===== src/rtl/regfile_pkg.sv =====
// Shared widths, handy types and RV32I ABI register indices for the register file slice.
package regfile_pkg;

    localparam int unsigned REG_ADDR_WIDTH = 5;
    localparam int unsigned REG_DATA_WIDTH = 32;

    typedef logic [REG_ADDR_WIDTH-1:0] reg_addr_t;
    typedef logic [REG_DATA_WIDTH-1:0] reg_data_t;

    localparam int unsigned ZERO = 0;
    localparam int unsigned T0   = 5;
    localparam int unsigned A0   = 10;
    localparam int unsigned A1   = 11;
    localparam int unsigned T4   = 29;

endpackage


===== src/rtl/regfile_busy_tracker.sv =====
// Per-register pending-write scoreboard: set on accepted issue, cleared on writeback or flush.
// REGFILE_BYPASS_EN lets a same-cycle writeback make its register issue-ready.
module regfile_busy_tracker #(
    parameter int unsigned ADDR_WIDTH = 5
) (
    input  logic                      clk,
    input  logic                      rst,
    input  logic                      flush,
    input  logic                      issue_valid,
    input  logic [ADDR_WIDTH-1:0]     issue_rd,
    input  logic                      we,
    input  logic [ADDR_WIDTH-1:0]     wa,
    output logic [2**ADDR_WIDTH-1:0]  busy,
    output logic                      issue_ready
);

    localparam int unsigned DEPTH = 2**ADDR_WIDTH;

    logic [DEPTH-1:0] busy_q;
    logic [DEPTH-1:0] busy_d;
    logic             wb_live;
    logic             issue_go;

    always_comb begin
        wb_live     = we && (wa != '0);
        issue_ready = (issue_rd == '0) || !busy_q[issue_rd];
`ifdef REGFILE_BYPASS_EN
        if (wb_live && (wa == issue_rd)) issue_ready = 1'b1;
`endif
        issue_go = issue_valid && issue_ready;

        // Order matters: writeback clears, a same-cycle issue re-sets, flush wipes all.
        busy_d = busy_q;
        if (wb_live) busy_d[wa] = 1'b0;
        if (issue_go && (issue_rd != '0)) busy_d[issue_rd] = 1'b1;
        if (flush) busy_d = '0;
        busy_d[0] = 1'b0;
    end

    always_ff @(posedge clk or posedge rst) begin
        if (rst) begin
            busy_q <= '0;
        end else begin
            busy_q <= busy_d;
        end
    end

    assign busy = busy_q;

endmodule


===== src/rtl/regfile_scoreboard.sv =====
// Multi-port integer register file with busy scoreboard and debug mirror for the RV32I decode stage.
// Optional same-cycle write-to-read bypass is enabled by defining REGFILE_BYPASS_EN.
module regfile_scoreboard
    import regfile_pkg::*;
#(
    parameter int unsigned ADDR_WIDTH = REG_ADDR_WIDTH,
    parameter int unsigned DATA_WIDTH = REG_DATA_WIDTH,
    parameter int unsigned NUM_READ   = 2,
    parameter int unsigned DBG_ADDR   = A0
) (
    input  logic                           clk,
    input  logic                           rst,
    input  logic [NUM_READ*ADDR_WIDTH-1:0] AD,
    output logic [NUM_READ*DATA_WIDTH-1:0] RD,
    output logic [NUM_READ-1:0]            RBUSY,
    input  logic [ADDR_WIDTH-1:0]          AD3,
    input  logic                           WE3,
    input  logic [DATA_WIDTH-1:0]          WD3,
    input  logic                           ISSUE_VALID,
    input  logic [ADDR_WIDTH-1:0]          ISSUE_RD,
    output logic                           ISSUE_READY,
    input  logic                           FLUSH,
    output logic [DATA_WIDTH-1:0]          DBG
);

    localparam int unsigned           DEPTH   = 2**ADDR_WIDTH;
    localparam logic [ADDR_WIDTH-1:0] DBG_IDX = ADDR_WIDTH'(DBG_ADDR);

    logic [DATA_WIDTH-1:0] regs [DEPTH];
    logic [DEPTH-1:0]      busy;
    logic                  wb_live;

    assign wb_live = WE3 && (AD3 != '0);

    always_ff @(posedge clk or posedge rst) begin
        if (rst) begin
            for (int unsigned i = 0; i < DEPTH; i++) regs[i] <= '0;
        end else if (wb_live) begin
            regs[AD3] <= WD3;
        end
    end

    regfile_busy_tracker #(
        .ADDR_WIDTH (ADDR_WIDTH)
    ) u_busy (
        .clk         (clk),
        .rst         (rst),
        .flush       (FLUSH),
        .issue_valid (ISSUE_VALID),
        .issue_rd    (ISSUE_RD),
        .we          (WE3),
        .wa          (AD3),
        .busy        (busy),
        .issue_ready (ISSUE_READY)
    );

    for (genvar g = 0; g < NUM_READ; g++) begin : g_read
        logic [ADDR_WIDTH-1:0] addr;
        logic                  hit;

        assign addr = AD[g*ADDR_WIDTH +: ADDR_WIDTH];
`ifdef REGFILE_BYPASS_EN
        assign hit = wb_live && (addr == AD3);
`else
        assign hit = 1'b0;
`endif
        // x0 is never written nor marked busy, so no special read case is needed.
        assign RD[g*DATA_WIDTH +: DATA_WIDTH] = hit ? WD3 : regs[addr];
        assign RBUSY[g]                       = hit ? 1'b0 : busy[addr];
    end

`ifdef REGFILE_BYPASS_EN
    assign DBG = (wb_live && (AD3 == DBG_IDX)) ? WD3 : regs[DBG_IDX];
`else
    assign DBG = regs[DBG_IDX];
`endif

endmodule


===== config.mk =====
export PLATFORM = asap7
export DESIGN_NAME = regfile_scoreboard
export DESIGN_NICKNAME = d
export VERILOG_FILES = /design/src/rtl/regfile_pkg.sv /design/src/rtl/regfile_busy_tracker.sv /design/src/rtl/regfile_scoreboard.sv
export SDC_FILE = /design/constraint.sdc
export NUM_CORES = 2
export LEC_CHECK = 0
export BUFFER_PORTS_ARGS = -buffer_cell BUFx2_ASAP7_75t_R
export CAP_MARGIN = 25
export CORE_MARGIN = 1
export CORE_UTILIZATION = 55
export CORNER = WC
export CTS_CLUSTER_SIZE = 16
export DETAILED_ROUTE_END_ITERATION = 16
export PLACE_DENSITY = 0.76
export SYNTH_ARGS = -nofsm -noshare
export SYNTH_HDL_FRONTEND = slang
export SYNTH_HIERARCHICAL = 1
export SYNTH_MINIMUM_KEEP_SIZE = 0
export SYNTH_SLANG_ARGS = --single-unit

===== constraint.sdc =====
# times in ps, capacitances in fF
create_clock -name clk -period 5930 [get_ports clk]
set_clock_uncertainty 10 [all_clocks]
set_input_delay 889.5 -clock clk [delete_from_list [all_inputs] [get_ports clk]]
set_output_delay 889.5 -clock clk [all_outputs]
set_load 2 [all_outputs]

==> run metrics <==
worst-case reg-to-reg path depth 7; Worst Setup Path Type in -> out; Chip Height ~44 microns; drc violations 0; largest driver fanout on the critical path just under 90; Arr. time, crit path 1919 ps; Setup Fix Bufs, Post-CTS 0; async set-reset flop share out of synthesis 1.00; Final Routed Wirelength 29.4 mm; max_slew headroom -0.100; detailed-router iteration count before antenna repair 4; Critical Path RT roughly 5000 ps; 1st-iter DRT viols 2,422; delay of the slowest cell on the worst path between 100 and 150 ps; power dissipated by switching net loads roughly 0.16 mW; Post-synth top flop DFFASRHQNx1_ASAP7_75t_R; synthesized instance count 7,291; die extent in x about 44 microns; clock share of power 0.242; leakage power summed over all cells approximately 9300 nW; H-tree Lvls 3; average routed wire per standard cell around 3.5 microns; first-pass GRT wire length 41.6 mm; Reg clk slew, reported paths about 20 ps; total half-perimeter wirelength after legalization and detailed placement 17.4 mm; via count just under 80,000; average cell area after synthesis roughly 0.14 sq um; port buffer count between 150 and 200; Sw Ratio 0.315; M4 WL around 6.0 mm; post-synth design cell area between 900 and 1000 sq um; DIE AREA just under 2000 sq um; cell depth of the worst setup path 11; sequential fraction of the synthesis area 0.393; DRT antenna net count 0; CTS Sinks ~1,000; worst-path cell chain BUFx8 -> BUFx5 -> BUFx5 -> BUFx5 -> BUFx6f -> NAND2x1 -> OA211x2 -> OA21x2 -> OR4x1 -> AO31x2 -> BUFx2; final layout net count between 7,000 and 8,000; Yosys warning count 33; gp weighted congestion ~0.60; internal reg-to-reg setup slack 5374 ps; setup repair after global routing missed its margin no; internal power of the cells between 0.3 and 0.4 mW; endpoint of the most critical setup path RD[37]; FF-to-FF End u_busy/busy[5]$_DFF_PP0_; number of setup violations in the final report 0; clock buffer count from CTS between 70 and 80; CP dominant cell by count BUFx5_ASAP7_75t_R; # resized after CTS 0; category of the worst setup path capture point primary output; hold_buf cts 0; Peak supply drop 299 uV; number of global-route vias before repair roughly 65,000; signed area change from the synthesized netlist to the final layout 3.96%; WL M2 around 8.4 mm; CP Buf/Inv Count 6; detail-routed via count per cell roughly 9.3; family with the most delay on the worst path buffers and inverters; total overflow reported by the global router 0; total power per unit cell area between 500 and 600 nW/um^2; start point of the critical path AD[5]; share of layout cells above drive strength 1 0.331; cell row count 156; proportion of power drawn by flip-flops and latches 0.428; number of distinct library cells after synthesis 36; largest net degree at the start of global routing between 90 and 100; Worst setup SP type input pin; initial core utilization 0.554; aggregate negative setup slack 0 ps; result of the run finished, violations left; Tcrit/Tclk final 0.475; Final Hold Slack between 90 and 100 ps; TritonCTS clock tree done; All-Layer GR Usage 0.173; Fin. Hold Viols 0; share of power burned in combinational logic 0.330; worst hold-check path type reg -> reg; clock latency on the worst-skew pair 157 ps; maxcap violations 0; Boundary Pins 156; flip-flop and latch count after synthesis 1,023; failing checks slew limit; Tightest Pin Transition ~350 ps; Max Slew Vio Count between 40 and 50; slowest cell on the critical path BUFx5_ASAP7_75t_R; Clk Tree Root Cell BUFx8_ASAP7_75t_R; core region area between 1500 and 2000 sq um; sum of M3 wire segment lengths after detailed routing 14.1 mm; clk buf depth 3; Reg-to-Reg Start u_busy/busy[21]$_DFF_PP0_; Max Clock Freq 0.355 GHz; time the final worst path needs with I/O delays and setup 2819 ps; Antenna Diode Count 0
-- through the flow --
step	total power [mW]	worst slack, ps	instance area [sq um]	util	std cells
3_5_place_dp	0.388	3214	1000	0.562	8198
2_1_floorplan	0.382	129	1030	-	8312
5_1_grt	0.525	3142	1030	0.576	8279
4_1_cts	0.510	3219	1030	0.576	8279
3_3_place_gp	0.385	3232	1000	0.562	8198
6_report	0.514	3111	1030	0.576	8279
-- per-layer routing --
metal	up-vias	track usage	part of all wire
M5	24	0.0280	0.026
M1	25205	-	-
M4	667	0.0675	0.20
M6	4	0.000469	0.00075
M7	-	0.00107	0.00072
M2	42890	0.404	0.29
M3	8508	0.352	0.48
-- flip-flops by register name, indices dropped and copies added (netlist names) --
register / flops
DBG: 32
regs: 960
u_busy/busy: 31
-- power by group through the flow --
| stage | Clock (mW) | Sequential, mW | Combinational, mW |
|---|---|---|---|
| global route | 0.129 | 0.221 | 0.176 |
| detailed placement | 0 | 0.222 | 0.166 |
| floorplan | 0 | 0.231 | 0.151 |
| global placement | 0 | 0.221 | 0.164 |
| finish | 0.124 | 0.220 | 0.170 |
| CTS | 0.123 | 0.219 | 0.167 |
-- cells in the final DEF (no fill, tap or decap), types with 66 or more instances in the layout --
master / netlist / layout
INVx1_ASAP7_75t_R: 534 / 530
BUFx16f_ASAP7_75t_R: 0 / 66
NAND2x1_ASAP7_75t_R: 1510 / 1510
OR4x1_ASAP7_75t_R: 134 / 134
AND2x2_ASAP7_75t_R: 124 / 124
OA211x2_ASAP7_75t_R: 786 / 786
DFFASRHQNx1_ASAP7_75t_R: 1023 / 1023
OA21x2_ASAP7_75t_R: 1159 / 1159
NOR2x1_ASAP7_75t_R: 122 / 122
AO21x1_ASAP7_75t_R: 545 / 545
AND3x1_ASAP7_75t_R: 87 / 87
BUFx2_ASAP7_75t_R: 628 / 190
OAI21x1_ASAP7_75t_R: 98 / 98
TIEHIx1_ASAP7_75t_R: 2 / 1023
-- synthesized netlist by cell type, drive strengths merged (2+ instances only) --
library cell / number / area share
DFFASRHQN: 1023 / 0.39
NOR2: 122 / 0.011
OA211: 786 / 0.093
AO31: 64 / 0.015
AOI21: 14 / 0.0017
AND2: 125 / 0.011
AOI221: 56 / 0.012
TIEHI: 2 / 0.000089
BUF: 804 / 0.069
AOI211: 48 / 0.0085
OR4: 134 / 0.014
OAI21: 98 / 0.012
OR2: 12 / 0.0011
AO32: 4 / 0.00047
OA221: 64 / 0.015
AND4: 5 / 0.00052
AO21: 545 / 0.048
OAI22: 8 / 0.0012
INV: 540 / 0.024
OR3: 35 / 0.0031
OR5: 3 / 0.00035
OA21: 1159 / 0.12
AO221: 36 / 0.0053
AND3: 87 / 0.0077
NAND2: 1516 / 0.13
-- layout make-up --
type	count	area [sq um]
Multi-Input combinational cell	4921	508
Tap cell	391	11.4
Fill cell	9011	756
Sequential cell	1023	388
Clock buffer	76	22.8
Inverter	540	24.1
Timing Repair Buffer	299	26.4
Clock inverter	5	1.49
Tie cell	1024	44.8
-- how the worst min path moves through the flow --
stage                              start                         to  slack [ps]  depth (start not counted)
3_3_place_gp          DBG[9]$_DFFE_PP0P_         DBG[9]$_DFFE_PP0P_          92                          2
4_1_cts               DBG[2]$_DFFE_PP0P_         DBG[2]$_DFFE_PP0P_          93                          2
3_5_place_dp       regs[430]$_DFFE_PP0P_      regs[430]$_DFFE_PP0P_          92                          2
6_report              DBG[3]$_DFFE_PP0P_         DBG[3]$_DFFE_PP0P_          93                          2
2_1_floorplan  u_busy/busy[12]$_DFF_PP0_  u_busy/busy[12]$_DFF_PP0_          90                          2
5_1_grt              DBG[16]$_DFFE_PP0P_        DBG[16]$_DFFE_PP0P_          95                          2
-- tightest hold or removal path: stages, from the launching register on --
cell,delay (ps)
DFFASRHQNx1_ASAP7_75t_R,85
NAND2x1_ASAP7_75t_R,17
OA21x2_ASAP7_75t_R,24
-- cell families after synthesis --
group | share of synthesized area
AO/OA/AOI/OAI | 0.331
AND/OR/NAND/NOR | 0.183
buffers and inverters | 0.0929
other | 0.000133
flip-flops | 0.393
Power figures use the tool's default switching activity.
